[config.mk]
export PLATFORM = ihp-sg13g2
export DESIGN_NAME = arith_unit_pipe
export DESIGN_NICKNAME = d
export VERILOG_FILES = /design/src/rtl/arith_unit_pipe.sv
export SDC_FILE = /design/constraint.sdc
export NUM_CORES = 1
export LEC_CHECK = 0
export BUFFER_PORTS_ARGS = -buffer_cell sg13g2_buf_2
export CAP_MARGIN = 10
export CORE_AREA = 22 22 102 105
export DETAILED_ROUTE_END_ITERATION = 7
export DIE_AREA = 0 0 124 127
export GPL_TIMING_DRIVEN = 0
export PLACE_DENSITY = 0.84
export SLEW_MARGIN = 15
export SYNTH_ARGS = -nofsm -noshare
export SYNTH_HDL_FRONTEND = slang
export SYNTH_SLANG_ARGS = --single-unit
[constraint.sdc]
create_clock -name clk -period 3.88 [get_ports clk]
set_clock_uncertainty 0.05 [all_clocks]
set_input_delay 0.776 -clock clk [delete_from_list [all_inputs] [get_ports clk]]
set_output_delay 0.776 -clock clk [all_outputs]
set_load 0.05 [all_outputs]
[src/rtl/arith_unit_pipe.sv]
`default_nettype none
// ============================================================================
// Module      : arith_unit_pipe
// Description : Two-stage pipelined arithmetic unit, G = A + Y + C_in, where
//               Y = {0, B, ~B, all-ones} chosen by sel. Valid/ready handshakes
//               on both sides; carry, overflow, zero and negative flags.
//               Optional macro ARITH_SAT_EN clamps G_out to the signed limit
//               on overflow (stage 2, no added latency).
// Revision    : 1.0 - initial release
// ============================================================================
module arith_unit_pipe #(
    parameter int WIDTH      = 8,
    parameter int SEL_LENGTH = 2
) (
    input  logic                  clk,
    input  logic                  rst_n,
    input  logic                  in_valid,
    output logic                  in_ready,
    input  logic [WIDTH-1:0]      A,
    input  logic [WIDTH-1:0]      B,
    input  logic                  C_in,
    input  logic [SEL_LENGTH-1:0] sel,
    output logic                  out_valid,
    input  logic                  out_ready,
    output logic [WIDTH-1:0]      G_out,
    output logic                  C_out,
    output logic                  V_out,
    output logic                  Z_out,
    output logic                  N_out
);

    localparam int c_msb = WIDTH - 1;

    // Configuration sanity: the mux is defined only for a 2-bit select, and
    // the signed-overflow flag needs at least a sign bit plus one data bit.
    generate
        if (SEL_LENGTH != 2) begin : g_bad_sel_length
            $error("arith_unit_pipe: SEL_LENGTH must be 2");
        end
        if (WIDTH < 2) begin : g_bad_width
            $error("arith_unit_pipe: WIDTH must be >= 2");
        end
    endgenerate

    // ------------------------------------------------------------------
    // Handshake / advance control
    // ------------------------------------------------------------------
    logic                 r_s1_valid;
    logic [WIDTH-1:0]     r_s1_a;
    logic [WIDTH-1:0]     r_s1_y;
    logic                 r_s1_cin;
    logic                 w_s2_load;
    logic                 w_accept;
    logic [WIDTH-1:0]     w_y;

    // Stage 2 takes a beat when it is empty or its current result leaves
    // this cycle; stage 1 frees up whenever it is empty or hands over.
    assign w_s2_load = r_s1_valid && (!out_valid || out_ready);
    assign in_ready  = !r_s1_valid || w_s2_load;
    assign w_accept  = in_valid && in_ready;

    // Y operand mux, evaluated at accept time so later sel/B changes are
    // invisible to a beat already taken.
    always_comb begin
        w_y = '0;
        case (sel)
            2'b00:   w_y = '0;
            2'b01:   w_y = B;
            2'b10:   w_y = ~B;
            2'b11:   w_y = '1;
            default: w_y = '0;
        endcase
    end

    // Stage 1 occupancy: a simultaneous accept and hand-over keeps it full.
    always_ff @(posedge clk) begin
        if (!rst_n) begin
            r_s1_valid <= 1'b0;
        end else if (w_accept) begin
            r_s1_valid <= 1'b1;
        end else if (w_s2_load) begin
            r_s1_valid <= 1'b0;
        end
    end

    // Stage 1 operand capture; contents are only meaningful with r_s1_valid.
    always_ff @(posedge clk) begin
        if (w_accept) begin
            r_s1_a   <= A;
            r_s1_y   <= w_y;
            r_s1_cin <= C_in;
        end
    end

    // ------------------------------------------------------------------
    // Stage 2 arithmetic
    // ------------------------------------------------------------------
    logic [WIDTH:0]   w_sum;
    logic             w_ovf;
    logic [WIDTH-1:0] w_g;

    assign w_sum = {1'b0, r_s1_a} + {1'b0, r_s1_y} + {{WIDTH{1'b0}}, r_s1_cin};

    // Signed overflow: like-signed operands produced a result of the other sign.
    assign w_ovf = (r_s1_a[c_msb] == r_s1_y[c_msb]) && (w_sum[c_msb] != r_s1_a[c_msb]);

`ifdef ARITH_SAT_EN
    localparam logic [WIDTH-1:0] c_smax = {1'b0, {(WIDTH-1){1'b1}}};
    localparam logic [WIDTH-1:0] c_smin = {1'b1, {(WIDTH-1){1'b0}}};

    // Clamp toward the sign of A; overflow can only occur when A and Y agree.
    always_comb begin
        w_g = w_sum[WIDTH-1:0];
        if (w_ovf) begin
            w_g = r_s1_a[c_msb] ? c_smin : c_smax;
        end
    end
`else
    assign w_g = w_sum[WIDTH-1:0];
`endif

    // Output register: reloads on s2_load, otherwise holds through stalls.
    always_ff @(posedge clk) begin
        if (!rst_n) begin
            G_out <= '0;
            C_out <= 1'b0;
            V_out <= 1'b0;
            Z_out <= 1'b0;
            N_out <= 1'b0;
        end else if (w_s2_load) begin
            G_out <= w_g;
            C_out <= w_sum[WIDTH];
            V_out <= w_ovf;
            Z_out <= (w_g == '0);
            N_out <= w_g[c_msb];
        end
    end

    // Output valid: a new load wins over a completing handshake.
    always_ff @(posedge clk) begin
        if (!rst_n) begin
            out_valid <= 1'b0;
        end else if (w_s2_load) begin
            out_valid <= 1'b1;
        end else if (out_ready) begin
            out_valid <= 1'b0;
        end
    end

endmodule
`default_nettype wire

==> results of run 1 <==
==> cell usage in the layout, fill, tap and decap left out, types with 2 or more instances in the layout <==
| master | n |
|---|---|
| a21o_1 | 3 |
| a21oi_1 | 20 |
| a221oi_1 | 4 |
| a22oi_1 | 3 |
| and2_1 | 2 |
| and3_1 | 5 |
| buf_1 | 12 |
| buf_2 | 35 |
| buf_4 | 10 |
| dfrbpq_1 | 30 |
| inv_1 | 9 |
| mux2_1 | 12 |
| nand2_1 | 21 |
| nand3_1 | 4 |
| nand3b_1 | 2 |
| nand4_1 | 2 |
| nor2_1 | 15 |
| nor2b_1 | 10 |
| nor3_1 | 4 |
| o21ai_1 | 24 |
| or2_1 | 3 |
| tiehi | 30 |
| xnor2_1 | 5 |
| xor2_1 | 8 |
==> cell families (layout without fill, tap and decap cells) <==
family / count (synthesis) / in the layout / synth area share
AOI/OAI and AO/OA: 55 / 55 / 0.1710
xor gates and xnor gates: 13 / 13 / 0.05950
buffers and inverters: 14 / 66 / 0.03032
DFF: 30 / 30 / 0.4634
muxes: 13 / 13 / 0.07495
other: 1 / 30 / 0.002288
and+or+nand+nor: 72 / 72 / 0.1985
==> power by group <==
part,total [uW],switching (uW),internal (uW)
Sequential,470,20.4,450
Clock,157,71.0,86.0
Combinational,154,87.3,66.9
==> how the worst max path moves through the flow <==
stage          startpoint                   to  slack, ns  depth (start not counted)
3_3_place_gp    out_ready             in_ready       1.81                          4
5_1_grt         out_ready             in_ready       1.74                          4
6_report        out_ready             in_ready       1.78                          4
4_1_cts         out_ready             in_ready       1.79                          4
2_1_floorplan   out_ready  r_s1_a[2]$_DFFE_PP_       1.88                          5
3_5_place_dp    out_ready             in_ready       1.80                          4
==> layout make-up <==
cell class | count | area share
tie | 30 | 0.05605
buffer | 7 | 0.01495
multi-input combinational | 153 | 0.4115
timing repair buffer | 41 | 0.09295
clock inverter | 2 | 0.002802
inverter | 7 | 0.009809
sequential | 30 | 0.3783
clock buffer | 9 | 0.03363
==> synth_stat cells, drive strengths merged <==
master,number
nor4,1
o21ai,24
inv,7
nor3,5
and2,2
tiehi,1
a21oi,20
nand2,21
dfrbpq,30
a21o,4
or3,1
and3,5
nand3b,2
xnor2,5
nor2b,10
buf,7
mux2,13
xor2,8
or2,3
nand2b,1
nand3,4
nand4,2
a22oi,3
a221oi,4
nor2,15
==> registers in the layout, summed over array words and instances, names as in the netlist <==
signal / count
C_out: 1
r_s1_y: 8
out_valid: 1
r_s1_valid: 1
Z_out: 1
V_out: 1
r_s1_cin: 1
G_out: 8
r_s1_a: 8
==> metrics by stage <==
stage	total power, uW	instances
after floorplan	586.4	227
after global placement	620.9	262
after detailed placement	628.9	268
after CTS	786.7	279
after global routing	819.8	279
final	781.6	279
==> critical path: stages <==
cell     delay (ns)
buf_2          0.06
nor2b_1        0.13
nand2_1        0.14
buf_2          0.17
==> routing by layer <==
layer,global-route usage,up-vias,routed length [um]
Metal1,-,849,-
Metal2,0.1369,652,3075
Metal3,0.08843,19,2620
Metal4,0,0,65
Metal5,0,-,0
==> results.tsv, run 1 <==
metric	value	unit
io_pins	37	
dieArea	15750	sq um
ff2ff_path_depth	7	
synth_area_leaders	dfrbpq_1 (46%), mux2_1 (6.9%), o21ai_1 (6.9%)	
setup-violations-final	0	
grt_max_degree	9	
start_kind	primary input	
path_clk_slew	0.03	ns
cts_tree	done	
holdPathStages	2	
fin_ws	1.775	ns
hold_start	G_out[3]$_SDFFE_PN0P_	
place_ws	1.796	ns
cp-end-kind	output port	
p_per_area	201.2	nW/um^2
yosys_warnings	1	
fin_crit	2.105	ns
synth_top_area_frac	0.4634	
reg2reg_slack	2.36	ns
nFillCells	340	
layout.nets	302	
die_h	127	um
clockBufferDepth	2	
cts_sinks	30	
post-cts-setup-buffer-count	0	
core_area	6325	sq um
drtPass1Iterations	4	
h-tree-depth	3	
initial_core_util	0.5014	
crit_arrival	1.28	ns
cp_max_fo	4	
dpl-instance-area	3743	sq um
hp-class	register to register	
portBuffers	35	
seq_area	1470	sq um
p_leak	0.1707	uW
synth_cell_type_count	29	
drt-vias-per-instance	5.448	
r2r-start	r_s1_y[0]$_SDFFCE_PN0P_	
dp_hpwl	4722	um
grt_use_total	0.05469	
multi_input_area	1598	sq um
cts_buffers	9	
fp.dieW	124	um
maxSlewHeadroom	0.8862	
utilization	0.6142	
overflow	0	
fin_area	3885	sq um
antenna_left	0	
clock.fmax	0.4751	GHz
route.detailed.drc	0	
std_cell_rows	21	
worst_pin_slew	0.2854	ns
slew_violations	0	
area_growth_syn_to_layout	22.48	%
num_antenna_cells	0	
crit_type	primary input to output port	
grt_pass1_vias	1620	
r2r-end	Z_out$_SDFFE_PN0P_	
timing.final.crit_share	0.5425	
first_iter_violations	45	
maxCapViolations	0	
via_count	1520	
tap_cells	0	
syn_inst	198	
syn_area	3172	sq um
hold_buffers	0	
grt_pass1_wl	9468	um
drv_fanout	0	
peakVddDrop	0.002257	V
hold_viol	0	
root_buffer	buf_4	
ys_seq_area_frac	0.4634	
min_to	G_out[3]$_SDFFE_PN0P_	
routed_wl	5762	um
drive_gt1_frac	0.1720	
postSynthAreaPerCell	16.02	sq um
routabilityCongestion	0.5229	
fin_setup_tns	0	ns
cts_resized	0	
crit_required	3.05	ns
clk_latency	0.22	ns
whs	0.2561	ns
ys_ff_latch	30	
routedWlPerCell	20.65	um
synth_largest_area_cell	dfrbpq_1	
grt_setup_unrepaired	false	
antenna_found_initial	0	
status	complete, no violations	
Power figures use the tool's default switching activity.
==> run 2: changes to the inputs <==
--- a/config.mk
+++ b/config.mk
@@ -5,13 +5,14 @@
 export SDC_FILE = /design/constraint.sdc
 export NUM_CORES = 1
 export LEC_CHECK = 0
+export ABC_AREA = 1
 export BUFFER_PORTS_ARGS = -buffer_cell sg13g2_buf_2
 export CAP_MARGIN = 10
-export CORE_AREA = 22 22 102 105
+export CORE_AREA = 22 22 97 100
 export DETAILED_ROUTE_END_ITERATION = 7
-export DIE_AREA = 0 0 124 127
+export DIE_AREA = 0 0 119 122
 export GPL_TIMING_DRIVEN = 0
-export PLACE_DENSITY = 0.84
+export PLACE_DENSITY = 0.86
 export SLEW_MARGIN = 15
 export SYNTH_ARGS = -nofsm -noshare
 export SYNTH_HDL_FRONTEND = slang
==> constraint.sdc (replaced) <==
create_clock -name clk -period 2 [get_ports clk]
set_clock_uncertainty 0.05 [all_clocks]
set_input_delay 0.4 -clock clk [delete_from_list [all_inputs] [get_ports clk]]
set_output_delay 0.4 -clock clk [all_outputs]
set_load 0.05 [all_outputs]
==> run 2 against run 1 <==
  * Count of clock-buffer cells in the layout did not move
  * Power increased by 88%
  * Critical path type is now primary input to register
  * First-iteration DRC count up 11%
  * Non-clock buffer count is 3 lower
  * Flip-flop and latch count stayed put
  * Highest routed layer unchanged
  * Clock power is 90% higher
  * Setup slack got worse by 1.3 ns
==> results.tsv, run 2 <==
metric	value	unit	change
status	complete, no violations		unchanged
antenna_found_initial	0		unchanged
hp-class	register to register		unchanged
p_leak	0.1551	uW	was 0.1707 uW
setup-violations-final	0		unchanged
synth_area_leaders	dfrbpq_1 (52%), mux2_1 (9.7%), nand2_1 (7.0%)		was dfrbpq_1 (46%), mux2_1 (6.9%), o21ai_1 (6.9%)
grt_pass1_wl	7329	um	was 9468 um
num_antenna_cells	0		unchanged
path_clk_slew	0.04	ns	was 0.03 ns
routed_wl	4522	um	was 5762 um
total_power	1469	uW	was 781.6 uW
crit_type	primary input to register		was primary input to output port
timing.final.crit_share	0.7771		
route.detailed.drc	0		unchanged
core_area	5661	sq um	was 6325 sq um
slew_violations	0		unchanged
dieArea	14520	sq um	was 15750 sq um
drtPass1Iterations	4		unchanged
nFillCells	288		was 340
place_ws	0.1978	ns	was 1.796 ns
yosys.cell_count.top_type	dfrbpq_1		unchanged
overflow	0		unchanged
final_common_cell	buf_2		unchanged
first_iter_violations	50		was 45
fin_ws	0.4459	ns	was 1.775 ns
synth_cell_type_count	21		was 29
ys_ff_latch	30		unchanged
grt_max_degree	9		unchanged
via_count	1147		was 1520
yosys_warnings	1		unchanged
maxSlewHeadroom	0.9117		was 0.8862
std_cell_rows	20		was 21
dpl.cell_count	228		was 268
initial_core_util	0.4952		was 0.5014
fin_setup_tns	0	ns	unchanged
multi_input_area	1225	sq um	was 1598 sq um
fin_crit	1.554	ns	
crit_arrival	1.60	ns	was 1.28 ns
fp.dieW	119	um	was 124 um
grt_setup_unrepaired	false		unchanged
grt_pass1_vias	1269		was 1620
p_per_area	418.6	nW/um^2	was 201.2 nW/um^2
portBuffers	35		unchanged
peakVddDrop	0.002575	V	was 0.002257 V
antenna_left	0		unchanged
cts_tree	done		unchanged
postSynthAreaPerCell	17.63	sq um	was 16.02 sq um
layout.nets	262		was 302
hold_viol	0		unchanged
final_cell_mix	buf_2 (36), dfrbpq_1 (30), tiehi (30)		was buf_2 (35), dfrbpq_1 (30), tiehi (30)
ys_seq_area_frac	0.5243		was 0.4634
synth_top_area_frac	0.5243		was 0.4634
dp_hpwl	3811	um	was 4722 um
drive_gt1_frac	0.2720		was 0.1720
dpl-instance-area	3368	sq um	was 3743 sq um
cp-end-kind	register		was output port
drv_fanout	0		unchanged
top_regs	G_out x8, r_s1_a x8, r_s1_y x8		unchanged
tap_cells	0		unchanged
clk_latency	0.21	ns	was 0.22 ns
synthFlopType	dfrbpq_1		unchanged
cts_sinks	30		unchanged
drt-vias-per-instance	4.799		was 5.448
fin_area	3509	sq um	was 3885 sq um
io_pins	37		unchanged
post-cts-setup-buffer-count	0		unchanged
root_buffer	buf_4		unchanged
maxCapViolations	0		unchanged
crit_required	2.05	ns	was 3.05 ns
die_h	122	um	was 127 um
routedWlPerCell	18.92	um	was 20.65 um
stdcell_count	239		was 279
cts_resized	0		unchanged
routabilityCongestion	0.5029		was 0.5229
seq_area	1470	sq um	unchanged
start_kind	primary input		unchanged
grt_use_total	0.04828		was 0.05469
worst_pin_slew	0.2213	ns	was 0.2854 ns
yosys-top-cells-count	dfrbpq_1 (30), nand2_1 (27), o21ai_1 (17)		was dfrbpq_1 (30), o21ai_1 (24), nand2_1 (21)
cp_max_fo	8		was 4
clock.fmax	0.6435	GHz	
cts_buffers	9		unchanged
area_growth_syn_to_layout	25.18	%	was 22.48%
hold_buffers	0		unchanged
syn_inst	159		was 198
clockBufferDepth	2		unchanged
syn_area	2803	sq um	was 3172 sq um
synth_largest_area_cell	dfrbpq_1		unchanged
h-tree-depth	3		unchanged
==> run 2: cell count changes in the layout (fill, tap and decap cells not counted), moves of 4 or more <==
cell,previous run,this run
nor2_1,15,2
and3_1,5,0
nor2b_1,10,1
buf_1,12,8
a21oi_1,20,13
a221oi_1,4,0
o21ai_1,24,17
nand2_2,0,14
nand2_1,21,27
==> run 2: path summary, 6_finish.rpt <==
| check | startpoint | end | slack [ns] | cells after the start |
|---|---|---|---|---|
| setup reg to reg | r_s1_valid$_SDFFE_PN0P_ | r_s1_a[0]$_DFFE_PP_ | 0.52 | 7 |
| setup / recovery | out_ready | r_s1_a[0]$_DFFE_PP_ | 0.45 | 9 |
| hold / removal | C_out$_SDFFE_PN0P_ | C_out$_SDFFE_PN0P_ | 0.25 | 2 |
| hold reg to reg | C_out$_SDFFE_PN0P_ | C_out$_SDFFE_PN0P_ | 0.25 | 2 |
==> run 2: logic make-up (layout without fill, tap and decap cells) <==
family / count (synthesis) / count (layout) / synth area share
AND/OR/NAND/NOR: 53 / 53 / 0.1631
multiplexers: 16 / 16 / 0.1042
other: 1 / 30 / 0.002589
buffers and inverters: 15 / 66 / 0.03625
XOR/XNOR: 13 / 13 / 0.06731
flip-flops: 30 / 30 / 0.5243
AO/OA/AOI/OAI: 31 / 31 / 0.1023
==> run 2: worst max-delay path, cell delays in order <==
cell and delay, ns:
buf_2 0.06, inv_1 0.04, nand3_1 0.13, nand2_1 0.06, buf_1 0.11, buf_1 0.22
buf_2 0.15, buf_1 0.21, mux2_2 0.23
==> run 2: area by class of cell <==
cell class / count / area share
Multi-Input combinational cell: 113 / 0.3490
Clock buffer: 9 / 0.03723
Sequential cell: 30 / 0.4188
Buffer: 5 / 0.01293
Clock inverter: 2 / 0.003102
Inverter: 10 / 0.01603
Timing Repair Buffer: 40 / 0.1008
Tie cell: 30 / 0.06205
==> run 2: per-stage QoR <==
| step | util | hold slack [ns] |
|---|---|---|
| detailed placement | 0.5949 | 0.2453 |
| global placement | 0.5885 | 0.2434 |
| finish | 0.6199 | 0.2535 |
| global route | 0.6199 | 0.2751 |
| CTS | 0.6199 | 0.2575 |
| floorplan | - | 0.2335 |
==> run 2: metal layers <==
layer	GRT usage	wire [um]
Metal4	0	39
Metal3	0.07125	1965
Metal2	0.1306	2516
Metal5	0	0
==> run 2: where the power goes <==
part | internal [uW] | switching [uW]
sequential | 876 | 27.6
clock | 167 | 131
combinational | 112 | 156
==> run 3: changes to the inputs <==
--- a/config.mk
+++ b/config.mk
@@ -8,9 +8,9 @@
 export ABC_AREA = 1
 export BUFFER_PORTS_ARGS = -buffer_cell sg13g2_buf_2
 export CAP_MARGIN = 10
-export CORE_AREA = 22 22 97 100
+export CORE_AREA = 22 22 99 102
 export DETAILED_ROUTE_END_ITERATION = 7
-export DIE_AREA = 0 0 119 122
+export DIE_AREA = 0 0 121 124
 export GPL_TIMING_DRIVEN = 0
 export PLACE_DENSITY = 0.86
 export SLEW_MARGIN = 15
==> constraint.sdc (replaced) <==
create_clock -name clk -period 1.3 [get_ports clk]
set_clock_uncertainty 0.05 [all_clocks]
set_input_delay 0.26 -clock clk [delete_from_list [all_inputs] [get_ports clk]]
set_output_delay 0.26 -clock clk [all_outputs]
set_load 0.05 [all_outputs]
==> run 3 against run 2 <==
  * The flow now finishes with violations (setup timing)
  * Sequential power up 55%
  * Via count up 11%
  * Combinational power up 70%
  * Flip-flop and latch count unchanged
  * Utilization up 1.5 points
  * Count of clock-buffer cells in the layout unchanged
  * Die area up 3.3%
  * Setup slack worse by 0.49 ns
  * Register-to-register slack worse by 0.56 ns
  * Non-clock buffer count up 12
  * Routed wire length up 9.2%
  * Power up 58%
  * Critical path type is now register to register
==> results.tsv, run 3 (synthesis gave the netlist of run 2 again) <==
metric	value	unit	change
final_common_cell	buf_2		unchanged
cp_top_family	simple AND/OR/NAND/NOR gates		was buffers and inverters
path_buf_inv	0		was 6
antenna_found_initial	0		unchanged
initial_core_util	0.4828		was 0.4952
grt_max_degree	9		unchanged
via_count	1277		was 1147
violations	setup timing		
h-tree-depth	3		unchanged
routedWlPerCell	19.67	um	was 18.92 um
cts_buffers	9		unchanged
drt-vias-per-instance	5.088		was 4.799
dp_hpwl	3825	um	was 3811 um
maxCapViolations	0		unchanged
stdcell_count	251		was 239
crit_required	1.34	ns	was 2.05 ns
routabilityCongestion	0.5029		unchanged
fp.dieW	121	um	was 119 um
maxSlewHeadroom	0.9316		was 0.9117
peakVddDrop	0.009983	V	was 0.002575 V
io_pins	37		unchanged
antenna_left	0		unchanged
grt_pass1_wl	7610	um	was 7329 um
utilization	0.6353		was 0.6199
clk_latency	0.21	ns	about the same
tap_cells	0		unchanged
hp-class	primary input to register		was register to register
root_buffer	buf_4		unchanged
route.detailed.drc	0		unchanged
fin_crit	1.345	ns	
fin_ws	-0.04460	ns	was 0.4459 ns
crit_arrival	1.39	ns	was 1.60 ns
p_per_area	629.1	nW/um^2	was 418.6 nW/um^2
crit_type	register to register		was primary input to register
critPathMaxStageDelay	0.20	ns	was 0.23 ns
cp-end-kind	register		unchanged
drtPass1Iterations	4		unchanged
routed_wl	4937	um	was 4522 um
std_cell_rows	20		unchanged
cp_cell_sequence	nor2_2 > o21ai_1 > nand2_1 > nand2_2 > nand2_2 > nand2_2 > nand2_2 > nand2_2 > nand2_2 > nand2_2 > nand2_2 > nand2_2 > nand2_2 > nand2_2 > nand2_2 > nand2_2 > nand2_2 > a21oi_2		was buf_2 > inv_1 > nand3_1 > nand2_1 > buf_1 > buf_1 > buf_2 > buf_1 > mux2_2
place_ws	-0.3863	ns	was 0.1978 ns
p_leak	0.1539	uW	was 0.1551 uW
core_area	5806	sq um	was 5661 sq um
clockBufferDepth	2		unchanged
area_growth_syn_to_layout	31.59	%	was 25.18%
cts_tree	done		unchanged
grt_pass1_vias	1284		was 1269
first_iter_violations	60		was 50
top_regs	G_out x8, r_s1_a x8, r_s1_y x8		unchanged
start_kind	register		was primary input
timing.final.crit_share	1.034		
setup-violations-final	3		was 0
final_cell_mix	buf_2 (36), tiehi (30), nand2_1 (27)		was buf_2 (36), dfrbpq_1 (30), tiehi (30)
critPathSlowestCell	dfrbpq_2		was mux2_2
grt_setup_unrepaired	true		was false
cp_max_fo	3		was 8
dpl.cell_count	228		unchanged
num_antenna_cells	0		unchanged
portBuffers	35		unchanged
cts_sinks	30		unchanged
drv_fanout	0		unchanged
clock.fmax	0.7437	GHz	
grt_use_total	0.04779		was 0.04828
dieArea	15000	sq um	was 14520 sq um
total_power	2320	uW	was 1469 uW
worst_path_most_repeated_cell	nand2_2		was buf_1
drive_gt1_frac	0.3108		was 0.2720
status	finished with violations		was complete, no violations
hold_buffers	0		unchanged
slew_violations	0		unchanged
layout.nets	274		was 262
die_h	124	um	was 122 um
path_clk_slew	0.04	ns	about the same
overflow	0		unchanged
worst_pin_slew	0.1714	ns	was 0.2213 ns
hold_viol	0		unchanged
## run 3: repair_timing
item / CTS / global route
pin swaps: 3 / 7
resized for setup: 7 / 5
hold endpoints to repair: 0 / 0
setup buffers: 7 / 5
endpoints found under the setup margin: 12 / 15
## run 3: worst paths after layout
kind         depth (start not counted)  slack, ns                    end                     from
max                                 18      -0.04     Z_out$_SDFFE_PN0P_  r_s1_y[0]$_SDFFCE_PN0P_
min                                  3       0.17  G_out[5]$_SDFFE_PN0P_                    rst_n
max reg2reg                         18      -0.04     Z_out$_SDFFE_PN0P_  r_s1_y[0]$_SDFFCE_PN0P_
min reg2reg                          2       0.25     r_s1_cin$_DFFE_PP_       r_s1_cin$_DFFE_PP_
## run 3: where the power goes
| group | internal [uW] | total (uW) | switching [uW] |
|---|---|---|---|
| combinational | 198 | 455 | 257 |
| clock | 257 | 468 | 211 |
| sequential | 1350 | 1400 | 44.2 |
## run 3: area by class of cell
cell class | count | area, sq um
timing repair buffer | 52 | 457.2
clock inverter | 2 | 10.89
fill | 299 | 2117
multi-input combinational | 113 | 1236
buffer | 5 | 97.98
inverter | 10 | 58.06
sequential | 30 | 1481
tie | 30 | 217.7
clock buffer | 9 | 130.6
## run 3: worst register-to-register path, stage delays in order (launching register included)
cell	delay [ns]
dfrbpq_2	0.20
nor2_2	0.04
o21ai_1	0.10
nand2_1	0.10
nand2_2	0.05
nand2_2	0.04
nand2_2	0.05
nand2_2	0.05
nand2_2	0.05
nand2_2	0.05
nand2_2	0.05
nand2_2	0.05
nand2_2	0.04
nand2_2	0.07
nand2_2	0.05
nand2_2	0.05
nand2_2	0.04
nand2_2	0.05
a21oi_2	0.05
## run 3: metal layers
| metal | track usage | vias to the layer above | wire length, um |
|---|---|---|---|
| Metal1 | - | 706 | - |
| Metal2 | 0.1235 | 553 | 2624 |
| Metal3 | 0.07314 | 18 | 2208 |
| Metal4 | 0 | 0 | 105 |
| Metal5 | 0 | - | 0 |
## run 3: per-stage QoR
step           setup TNS, ns  cell area (sq um)  hold slack [ns]
2_1_floorplan        -0.2927               3070           0.2335
3_3_place_gp        -0.03358               3387           0.2432
3_5_place_dp          -3.616               3424           0.2471
4_1_cts             -0.05763               3632           0.1638
5_1_grt              -0.6117               3689           0.1510
6_report             -0.1097               3689           0.1723
